[config.mk]
export PLATFORM = asap7
export DESIGN_NAME = k_sync_fifo_t2
export DESIGN_NICKNAME = d
export VERILOG_FILES = /design/src/rtl/k_sync_fifo_t2.sv
export SDC_FILE = /design/constraint.sdc
export NUM_CORES = 1
export LEC_CHECK = 0
export ABC_CLOCK_PERIOD_IN_PS = 494
export BUFFER_PORTS_ARGS = -buffer_cell BUFx2_ASAP7_75t_R
export CAP_MARGIN = 40
export CELL_PAD_IN_SITES_DETAIL_PLACEMENT = 0
export CELL_PAD_IN_SITES_GLOBAL_PLACEMENT = 1
export CORE_MARGIN = 1
export CORE_UTILIZATION = 50
export CORNER = TC
export DETAILED_ROUTE_END_ITERATION = 10
export GPL_TIMING_DRIVEN = 0
export PLACE_DENSITY = 0.86
export SYNTH_ARGS = -nofsm -noshare
export SYNTH_HDL_FRONTEND = slang
export SYNTH_SLANG_ARGS = --single-unit
[constraint.sdc]
# times in ps, capacitances in fF
create_clock -name clk -period 494 [get_ports clk]
set_input_delay 98.8 -clock clk [delete_from_list [all_inputs] [get_ports clk]]
set_output_delay 98.8 -clock clk [all_outputs]
set_load 2 [all_outputs]
[src/rtl/k_sync_fifo_t2.sv]
// rtl/k_sync_fifo_t2.sv - single-clock FWFT FIFO with count, level flags, flush and sticky errors
//
// Purpose: general buffering element inside one clock domain. Read data falls
// through to rdata as soon as a word is stored; rget pops the head.
//
// Ports:
//   clk, rst_n     clock (rising edge), asynchronous active-low reset
//   wdata, wput    write data and request; accepted when wput && wrdy
//   wrdy           not full
//   rdata          head-of-queue data, valid while rrdy=1
//   rget           read request; pops when rget && rrdy
//   rrdy           not empty
//   flush          synchronous clear of contents, highest priority
//   count          occupancy 0..depth
//   afull, aempty  count >= afull_lvl, count <= aempty_lvl
//   ovf, udf       sticky: put while full / get while empty
//   err_clr        synchronous clear of ovf/udf
module k_sync_fifo_t2 #(
  parameter int data_size  = 8,
  parameter int depth      = 16,
  parameter int afull_lvl  = depth - 2,
  parameter int aempty_lvl = 2
) (
  input  logic                     clk,
  input  logic                     rst_n,
  input  logic [data_size-1:0]     wdata,
  input  logic                     wput,
  output logic                     wrdy,
  output logic [data_size-1:0]     rdata,
  input  logic                     rget,
  output logic                     rrdy,
  input  logic                     flush,
  output logic [$clog2(depth):0]   count,
  output logic                     afull,
  output logic                     aempty,
  output logic                     ovf,
  output logic                     udf,
  input  logic                     err_clr
);

  localparam int aw = $clog2(depth);
  localparam logic [aw:0] afull_th  = (aw+1)'(afull_lvl);
  localparam logic [aw:0] aempty_th = (aw+1)'(aempty_lvl);

  logic [data_size-1:0] mem [depth];
  logic [aw:0]          wptr;
  logic [aw:0]          rptr;
  logic                 full;
  logic                 empty;
  logic                 we;
  logic                 re;

  // Status is a pure function of the registered pointers, so nothing here
  // depends combinationally on wput/rget.
  assign full   = (wptr[aw-1:0] == rptr[aw-1:0]) && (wptr[aw] != rptr[aw]);
  assign empty  = (wptr == rptr);
  assign wrdy   = ~full;
  assign rrdy   = ~empty;
  assign count  = wptr - rptr;
  assign afull  = (count >= afull_th);
  assign aempty = (count <= aempty_th);
  assign rdata  = mem[rptr[aw-1:0]];

  // Full with put+get accepts only the read and empty with put+get accepts
  // only the write: acceptance is judged on pre-edge readiness.
  assign we = wput & wrdy & ~flush;
  assign re = rget & rrdy & ~flush;

  always_ff @(posedge clk or negedge rst_n) begin
    if (!rst_n) begin
      wptr <= '0;
      rptr <= '0;
    end else if (flush) begin
      wptr <= '0;
      rptr <= '0;
    end else begin
      if (we) wptr <= wptr + 1'b1;
      if (re) rptr <= rptr + 1'b1;
    end
  end

  // Storage is deliberately not reset; gated by rst_n so a reset edge cannot
  // complete a partial write.
  always_ff @(posedge clk) begin
    if (rst_n && we) mem[wptr[aw-1:0]] <= wdata;
  end

  // A same-cycle error event overrides err_clr; flush suppresses events.
  always_ff @(posedge clk or negedge rst_n) begin
    if (!rst_n) begin
      ovf <= 1'b0;
      udf <= 1'b0;
    end else begin
      if (err_clr) begin
        ovf <= 1'b0;
        udf <= 1'b0;
      end
      if (!flush && wput && !wrdy) ovf <= 1'b1;
      if (!flush && rget && !rrdy) udf <= 1'b1;
    end
  end

endmodule

==> results of run 1 <==
-- power by group through the flow --
stage / combinational (mW) / clock, mW / sequential, mW
3_5_place_dp: 0.190 / 0 / 0.411
6_report: 0.198 / 0.344 / 0.401
4_1_cts: 0.196 / 0.346 / 0.401
2_1_floorplan: 0.150 / 0 / 0.408
3_3_place_gp: 0.188 / 0 / 0.410
5_1_grt: 0.207 / 0.357 / 0.402
-- worst min path at each step --
stage | startpoint | endpoint | slack [ps] | cells after the start
floorplan | ovf$_DFFE_PN0P_ | ovf$_DFFE_PN0P_ | 55 | 1
global placement | udf$_DFFE_PN0P_ | udf$_DFFE_PN0P_ | 57 | 1
detailed placement | udf$_DFFE_PN0P_ | udf$_DFFE_PN0P_ | 57 | 1
CTS | rst_n | ovf$_DFFE_PN0P_ | 18 | 1
global route | rst_n | ovf$_DFFE_PN0P_ | 13 | 1
finish | rst_n | ovf$_DFFE_PN0P_ | 16 | 1
-- area by class of cell --
cell class | count | area, sq um
buffer | 67 | 7.84
sequential | 140 | 41.9
timing repair buffer | 37 | 2.86
multi-input combinational | 507 | 49.1
tie | 12 | 0.525
fill | 1021 | 85.1
tap | 104 | 3.03
inverter | 46 | 2.13
clock buffer | 25 | 4.88
clock inverter | 7 | 0.569
-- critical path: cells and delay by family (launching register included) --
kind | cells | cell delay, ps
adder cells (fa/ha/maj) | 2 | 93
AND/OR/NAND/NOR | 3 | 63
flip-flops | 1 | 61
buffers and inverters | 5 | 80
-- kinds of logic (layout without fill, tap and decap cells) --
group / Yosys count / after routing / synth area share [%]
AND/OR/NAND/NOR: 291 / 291 / 26.0
AO/OA/AOI/OAI: 199 / 199 / 20.1
flip-flops: 140 / 140 / 41.7
buffers and inverters: 113 / 182 / 9.44
XOR/XNOR: 13 / 13 / 2.08
adder cells (fa/ha/maj): 4 / 4 / 0.668
other: 1 / 12 / 0.0435
-- repair_timing --
| action | in CTS | in global routing |
|---|---|---|
| pin swaps | 6 | 5 |
| gates cloned | 0 | 0 |
| setup endpoints to repair | 11 | 10 |
| hold buffers | 0 | 0 |
| setup buffers | 4 | 2 |
| gates resized for setup | 19 | 9 |
-- routing by layer --
layer / vias up / wire [um]
M1: 2665 / -
M2: 3828 / 859
M3: 432 / 1070
M4: 31 / 197
M5: 0 / 36
M6: 0 / 0
M7: - / 0
-- synthesized netlist by cell type, drive strengths merged --
cell         n  area, sq um
AO32         1        0.117
AOI21        2        0.233
DFFHQN     128         37.3
DFFASRHQN   12         4.55
XOR2         7         1.12
AO33        15         2.19
OR2          1       0.0875
NAND2       98         8.57
INV         46         2.01
NAND3        2        0.321
OR4          6        0.612
AND4        11         1.12
OA33         3        0.437
NOR2       130         11.4
XNOR2        6        0.962
OAI22        2        0.292
OR3          6        0.525
AOI211       1        0.175
MAJ          2        0.262
AO21       135         12.2
OA21         5        0.510
AND2        11        0.962
OA211       34         3.97
FA           2        0.408
OR5          2        0.248
TIEHI        1       0.0437
AND3        22         1.92
OAI21        1        0.117
NOR3         2        0.321
BUF         67         7.46
-- registers in the layout, summed over array words and instances, names as in the netlist --
signal  cells
mem       128
rptr        5
wptr        5
ovf         1
udf         1
-- per-stage QoR --
step           TNS (ps)  area, sq um
2_1_floorplan         0          101
3_3_place_gp          0          106
3_5_place_dp          0          106
4_1_cts           -2.03          112
5_1_grt           -3.43          113
6_report              0          113
-- layout by cell type (no fill, tap or decap), drive strengths merged, types with 12 or more instances in the layout --
master | netlist | routed
AO33 | 15 | 15
AND3 | 22 | 22
DFFHQN | 128 | 128
INV | 46 | 53
NAND2 | 98 | 98
AO21 | 135 | 135
BUF | 67 | 129
DFFASRHQN | 12 | 12
OA211 | 34 | 34
TIEHI | 1 | 12
NOR2 | 130 | 130
==> impl_metrics.env, run 1 <==
export IMPL_fp_dieW_um=16.2
export IMPL_totalWireLength_um=2160
export IMPL_nets=844
export IMPL_cts_root_buf="BUFx4"
export IMPL_cts_buffers=17
export IMPL_path_clk_slew_ps=19
export IMPL_crit_type="reg2out"
export IMPL_gp_congestion=0.589
export IMPL_synth_seq_cells=140
export IMPL_grt_setup_unrepaired="yes"
export IMPL_dp_hpwl_um=1590
export IMPL_clk_path_buf_depth=2
export IMPL_syn_cell_area_sq_um=100
export IMPL_dp_cells=907
export IMPL_grt_pass1_wl_um=3340
export IMPL_yosys_cell_types_count=35
export IMPL_num_vias=6956
export IMPL_n_antenna_cell=0
export IMPL_path_max_fanout=2
export IMPL_hold_ws_ps=15.7
export IMPL_finClkSkew_ps=6.69
export IMPL_drive_gt1_share_pct=29.6
export IMPL_dr_first_iter_drc_count=162
export IMPL_cp_data_arrival_time_ps=384
export IMPL_fp_coreArea_sq_um=198
export IMPL_p_sw_uw=256
export IMPL_rows=52
export IMPL_drt_wirelength_per_cell_um=2.28
export IMPL_p_comb_share_pct=21.0
export IMPL_synthCells=761
export IMPL_hold_path_class="in2async"
export IMPL_start_kind="register"
export IMPL_gr_usage_m2_pct=23.9
export IMPL_use_m4_pct=2.14
export IMPL_rrSetupSlack_ps=137
export IMPL_endpoint="afull"
export IMPL_vias_per_cell=7.36
export IMPL_pin_count=33
export IMPL_yosysSeqAreaShare_pct=41.7
export IMPL_worstSetupStartpoint="rptr[0]$_DFFE_PN0P_"
export IMPL_final_cells=945
export IMPL_min_period_over_period_pct=97.7
export IMPL_slew_violations=0
export IMPL_dieArea_sq_um=262
export IMPL_htree_levels=4
export IMPL_cellPowerDensity_nw_per_um2=8360
export IMPL_cp_required_ps=395
export IMPL_grt_max_degree=18
export IMPL_cts_sinks=140
export IMPL_sequentialPowerShare_pct=42.5
export IMPL_start_util_pct=50.8
export IMPL_drt_pass1_iter_count=4
export IMPL_grt_busiest_layer="M2"
export IMPL_switching_share_pct=27.1
export IMPL_clkPwrFrac_pct=36.5
export IMPL_finalPower_uw=943
export IMPL_die_h_um=16.2
export IMPL_ir_drop_v=0.00292
export IMPL_dp_slack_ps=12.7
export IMPL_grt_overflow_total=0
export IMPL_cp_cell_sequence="BUFx6f, INVx6, BUFx6f, AND2x4, FAx1, FAx1, INVx1, AND3x1, OR2x2, BUFx6f"
export IMPL_clock_fmax_mhz=2070
export IMPL_cp_common_cell="BUFx6f"
export IMPL_max_cap_viol_count=0
export IMPL_cp_end_kind="output port"
export IMPL_slew_limit_headroom_pct=73.1
export IMPL_ff2ff_path_depth=10
export IMPL_critical_path_slowest_cell="DFFASRHQNx1"
export IMPL_worst_slew_pin_slew_ps=86.1
export IMPL_p_leak_nw=111
export IMPL_r2r_end="mem[1][6]$_DFFE_PP_"
export IMPL_track_usage_pct=10.2
export IMPL_clock_latency_ps=85
export IMPL_slowest_delay_ps=61
export IMPL_drc=0
export IMPL_fin_crit_ps=483
export IMPL_setup_slack_ps=11.4
export IMPL_cts_tree="built"
export IMPL_fin_util_pct=57.0
export IMPL_setup_viol=0
export IMPL_grt_pass1_vias=6367
export IMPL_syn2layout_area_growth_pct=12.3
export IMPL_crit_reg2reg_launch="rptr[0]$_DFFE_PN0P_"
export IMPL_avgSynthCellArea_sq_um=0.132
export IMPL_cell_internal_pwr_uw=687
export IMPL_hold_viol=0
export IMPL_ys_warn_count=1
export IMPL_status="finished clean"
export IMPL_m3_usage_pct=20.9
export IMPL_port_buffers=31
export IMPL_drtAntennaViolNets=0
Power figures use the tool's default switching activity.
==> run 2, diff against run 1 <==
Settings changed: MAX_ROUTING_LAYER set to M5, SLEW_MARGIN set to 20.
==> run 2 against run 1 <==
Against the previous run: maximum frequency is 0.11% higher; register-to-register slack about the same; via count down 1.6%; final cell count unchanged; die area stayed put; combinational power is essentially flat; highest routed layer unchanged; setup slack improved by 0.52 ps; clock power barely moved; global-route usage grew 3.1 points; clock skew fell by 0.31 ps.
==> impl_metrics.env, run 2 (same netlist as run 1, synthesis figures left out) <==
export IMPL_dr_first_iter_drc_count=180
export IMPL_drtAntennaViolNets=0
export IMPL_ff2ff_path_depth=10
export IMPL_fp_coreArea_sq_um=198
export IMPL_setup_viol=0
export IMPL_vias_per_cell=7.24
export IMPL_start_util_pct=50.8
export IMPL_cts_sinks=140
export IMPL_rows=52
export IMPL_syn2layout_area_growth_pct=12.3
export IMPL_path_max_fanout=2
export IMPL_grt_overflow_total=0
export IMPL_cp_cell_sequence="BUFx6f, INVx6, BUFx6f, AND2x4, FAx1, FAx1, INVx1, AND3x1, OR2x2, BUFx6f"
export IMPL_fin_util_pct=57.0
export IMPL_grt_max_degree=18
export IMPL_drt_wirelength_per_cell_um=2.28
export IMPL_fin_tns_setup_ps=0
export IMPL_path_depth=10
export IMPL_fin_crit_ps=482
export IMPL_num_vias=6842
export IMPL_slew_limit_headroom_pct=73.0
export IMPL_status="finished clean"
export IMPL_slowest_delay_ps=60
export IMPL_p_leak_nw=111
export IMPL_clock_latency_ps=84
export IMPL_ir_drop_v=0.00290
export IMPL_die_h_um=16.2
export IMPL_finalPower_uw=942
export IMPL_crit_type="reg2out"
export IMPL_mostFrequentLayoutCells="NOR2x1 (130), DFFHQNx1 (128), AO21x1 (109), NAND2x1 (98), BUFx2 (54)"
export IMPL_hold_ws_ps=17.5
export IMPL_crit_buf_inv=5
export IMPL_drc=0
export IMPL_path_delay_family="adder cells"
export IMPL_finClkSkew_ps=6.39
export IMPL_max_cap_viol_count=0
export IMPL_start_kind="register"
export IMPL_cts_tree="built"
export IMPL_hold_path_class="in2async"
export IMPL_grt_pass1_vias=6359
export IMPL_worst_slew_pin_slew_ps=86.4
export IMPL_n_antenna_cell=0
export IMPL_largest_reg_flops=128
export IMPL_drive_gt1_share_pct=29.6
export IMPL_cp_common_cell="BUFx6f"
export IMPL_htree_levels=4
export IMPL_dieArea_sq_um=262
export IMPL_cellPowerDensity_nw_per_um2=8360
export IMPL_final_common_cell="NOR2x1"
export IMPL_clock_fmax_mhz=2070
export IMPL_track_usage_pct=13.2
export IMPL_nets=844
export IMPL_cp_required_ps=395
export IMPL_fp_dieW_um=16.2
export IMPL_dp_hpwl_um=1590
export IMPL_critical_path_slowest_cell="DFFASRHQNx1"
export IMPL_cts_buffers=17
export IMPL_min_period_over_period_pct=97.6
export IMPL_grt_pass1_wl_um=3340
export IMPL_pin_count=33
export IMPL_cts_root_buf="BUFx4"
export IMPL_totalWireLength_um=2150
export IMPL_slew_violations=0
export IMPL_gp_congestion=0.659
export IMPL_final_cells=945
export IMPL_cp_end_kind="output port"
export IMPL_path_clk_slew_ps=18
export IMPL_clk_path_buf_depth=2
export IMPL_hold_buffers=0
export IMPL_drt_pass1_iter_count=4
export IMPL_hold_viol=0
export IMPL_port_buffers=31
export IMPL_grt_setup_unrepaired="yes"
export IMPL_dp_cells=907
export IMPL_cp_data_arrival_time_ps=383
==> run 2: final cells by class <==
type / instances / area (sq um)
flip-flops and latches: 140 / 41.9
clock inverters: 7 / 0.569
fillers: 1022 / 85.1
inverters: 46 / 2.13
tie cells: 12 / 0.525
clock buffers: 25 / 4.88
repair buffers: 37 / 2.86
multi-input cells: 507 / 49.1
well taps: 104 / 3.03
plain buffers: 67 / 7.81
==> run 2: per-stage QoR <==
step / worst slack (ps) / area, sq um
2_1_floorplan: 62.3 / 101
3_3_place_gp: 17.8 / 106
3_5_place_dp: 12.7 / 106
4_1_cts: -2.16 / 112
5_1_grt: -1.53 / 113
6_report: 11.9 / 113
==> run 2: routing by layer <==
metal | GRT usage, % | share of wire [%] | routed length (um) | vias up
M7 | - | 0 | 0 | -
M6 | - | 0 | 0 | 0
M5 | 2.68 | 1.7 | 37 | 0
M4 | 2.05 | 10 | 219 | 36
M3 | 20.8 | 50 | 1070 | 425
M2 | 23.9 | 38 | 824 | 3716
M1 | - | - | - | 2665
==> run 2: worst register-to-register path: stages (launching register included) <==
cell and delay [ps]:
DFFASRHQNx1 62, BUFx6f 24, BUFx3 27, XOR2x2 35, OR5x2 61, BUFx6f 31, AND3x1 23, BUFx6f 24
BUFx12f 25, NOR2x1 12, AO21x2 17
==> run 2: path summary, 6_finish.rpt <==
kind	start	end	slack [ps]
hold reg to reg	udf$_DFFE_PN0P_	udf$_DFFE_PN0P_	56
min in group clk	err_clr	ovf$_DFFE_PN0P_	24
setup reg to reg	rptr[0]$_DFFE_PN0P_	mem[1][6]$_DFFE_PP_	138
setup / recovery	rptr[0]$_DFFE_PN0P_	afull	12
max in group asynchronous	rst_n	rptr[1]$_DFFE_PN0P_	448
hold / removal	rst_n	ovf$_DFFE_PN0P_	18
==> run 2: where the power goes <==
group / total (mW) / internal (mW) / switching (mW)
sequential: 0.401 / 0.375 / 0.0253
clock: 0.344 / 0.209 / 0.135
combinational: 0.198 / 0.103 / 0.0950
==> run 2: repair_timing <==
action / 4_1_cts / 5_1_grt
endpoints found under the setup margin: 11 / 10
setup buffers: 4 / 2
pin swaps: 6 / 5
resized for setup: 19 / 7
==> run 3, diff against run 2 <==
Settings changed: CORE_ASPECT_RATIO set to 1.25.
==> run 3 against run 2 <==
Against the previous run: via count fell by 0.32%; core utilization grew 1.2 points; highest routed layer unchanged; clock skew is 1.1 ps lower.
==> impl_metrics.env, run 3 (same netlist as run 1, synthesis figures left out) <==
export IMPL_status="finished clean"
export IMPL_cts_sinks=140
export IMPL_setup_slack_ps=12.3
export IMPL_crit_reg2reg_launch="rptr[1]$_DFFE_PN0P_"
export IMPL_ir_drop_v=0.00301
export IMPL_ff2ff_path_depth=10
export IMPL_drt_wirelength_per_cell_um=2.26
export IMPL_slew_limit_headroom_pct=73.4
export IMPL_die_h_um=17.8
export IMPL_nets=842
export IMPL_mostFrequentLayoutCells="NOR2x1 (130), DFFHQNx1 (128), AO21x1 (109), NAND2x1 (98), BUFx2 (49)"
export IMPL_fp_dieW_um=14.7
export IMPL_dr_first_iter_drc_count=150
export IMPL_critical_path_slowest_cell="DFFASRHQNx1"
export IMPL_start_util_pct=50.8
export IMPL_cellPowerDensity_nw_per_um2=8880
export IMPL_num_vias=6820
export IMPL_path_delay_family="buffers and inverters"
export IMPL_clock_fmax_mhz=2080
export IMPL_start_kind="register"
export IMPL_fin_crit_ps=482
export IMPL_grt_max_degree=18
export IMPL_hold_path_class="in2async"
export IMPL_dp_hpwl_um=1590
export IMPL_fp_coreArea_sq_um=198
export IMPL_htree_levels=4
export IMPL_wl_m4_um=157
export IMPL_crit_type="reg2out"
export IMPL_track_usage_pct=13.3
export IMPL_grt_overflow_total=0
export IMPL_worst_slew_pin_slew_ps=85.1
export IMPL_rows=58
export IMPL_path_max_fanout=10
export IMPL_finClkSkew_ps=5.28
export IMPL_largest_reg_flops=128
export IMPL_drt_m2_wl_um=817
export IMPL_cp_end_kind="output port"
export IMPL_min_period_over_period_pct=97.5
export IMPL_dieArea_sq_um=262
export IMPL_gp_congestion=0.622
export IMPL_stdcell_area_sq_um=115
export IMPL_drtAntennaViolNets=0
export IMPL_slew_violations=0
export IMPL_cts_root_buf="BUFx4"
export IMPL_cp_cell_sequence="BUFx6f, BUFx3, BUFx6f, BUFx3, OA211x2, OR4x1, AND3x1, BUFx2"
export IMPL_final_common_cell="NOR2x1"
export IMPL_placed_area_sq_um=107
export IMPL_clk_path_buf_depth=2
export IMPL_wl_m3_um=1130
export IMPL_drt_pass1_iter_count=4
export IMPL_rrSetupSlack_ps=137
export IMPL_cp_data_arrival_time_ps=383
export IMPL_cts_buffers=17
export IMPL_totalWireLength_um=2160
export IMPL_drc=0
export IMPL_n_antenna_cell=0
export IMPL_p_leak_nw=114
export IMPL_cp_required_ps=395
export IMPL_drive_gt1_share_pct=29.4
export IMPL_max_cap_viol_count=0
export IMPL_setup_viol=0
export IMPL_slowest_delay_ps=60
export IMPL_grt_pass1_vias=6462
export IMPL_r2r_end="mem[2][6]$_DFFE_PP_"
export IMPL_port_buffers=31
export IMPL_crit_buf_inv=5
export IMPL_dp_slack_ps=14.5
export IMPL_vias_per_cell=7.14
export IMPL_clock_latency_ps=84
export IMPL_syn2layout_area_growth_pct=14.7
export IMPL_pin_count=33
export IMPL_cts_tree="built"
export IMPL_grt_pass1_wl_um=3330
export IMPL_path_clk_slew_ps=17
export IMPL_hold_viol=0
## run 3: changes by cell type in the layout (fill, tap and decap cells not counted), moves of 2 or more
| cell | delta |
|---|---|
| INVx6 | +2 |
| BUFx24 | +5 |
| INVx3 | -3 |
| CKINVDCx5p33 | +2 |
| BUFx6f | -2 |
| BUFx10 | -4 |
| BUFx2 | -5 |
| BUFx3 | +3 |
## run 3: area by class of cell
type | instances | area [sq um]
well taps | 116 | 3.38
plain buffers | 66 | 7.83
clock inverters | 8 | 1.47
fillers | 1039 | 82.7
multi-input cells | 507 | 49.1
tie cells | 12 | 0.525
flip-flops and latches | 140 | 41.9
inverters | 46 | 2.13
clock buffers | 24 | 6.07
repair buffers | 36 | 2.78
## run 3: timing repair
item | in CTS | in global routing
resized for setup | 18 | 13
hold buffers | 0 | 0
endpoints found under the hold margin | 0 | 0
pin swaps | 6 | 8
setup buffers | 5 | 0
setup endpoints to repair | 10 | 10
## run 3: per-stage QoR
step                power (mW)  util, %  std cells  hold WS, ps  TNS (ps)
floorplan                0.558        -        772         54.7         0
global placement         0.599     53.9        919         56.9         0
detailed placement       0.600     53.9        919         58.5         0
CTS                       1.02     58.1        956         17.0     -2.48
global route              1.04     58.2        955         13.8   -0.0674
finish                    1.02     58.2        955         18.1         0
## run 3: worst max path at each step
| stage | slack, ps | startpoint | endpoint | cells after the start |
|---|---|---|---|---|
| after floorplan | 62 | rptr[0]$_DFFE_PN0P_ | afull | 9 |
| after global placement | 23 | rptr[0]$_DFFE_PN0P_ | afull | 10 |
| after detailed placement | 14 | rptr[0]$_DFFE_PN0P_ | afull | 10 |
| after CTS | -2 | rptr[0]$_DFFE_PN0P_ | afull | 10 |
| after global routing | -0.07 | rptr[1]$_DFFE_PN0P_ | afull | 9 |
| final | 12 | rptr[0]$_DFFE_PN0P_ | rdata[1] | 8 |
## run 3: where the power goes
| group | leakage (nW) | switching, mW | internal, mW |
|---|---|---|---|
| clock network | 10.4 | 0.150 | 0.274 |
| logic | 74.2 | 0.0952 | 0.103 |
| registers | 29.4 | 0.0251 | 0.375 |
## run 3: per-layer routing
layer / part of all wire, % / track usage [%] / up-vias
M7: 0 / - / -
M6: 0 / - / 0
M5: 2.3 / 2.65 / 0
M4: 7.3 / 2.18 / 41
M3: 53 / 22.3 / 330
M2: 38 / 22.3 / 3789
M1: - / - / 2660
## run 3: worst reg2reg max path, stage by stage, from the launching register on
cell and delay [ps]:
DFFASRHQNx1 60, BUFx6f 24, BUFx3 26, XOR2x2 32, OR5x2 68, BUFx6f 31
AND3x1 23, BUFx6f 24, BUFx12f 25, NOR2x1 14, AO21x2 17
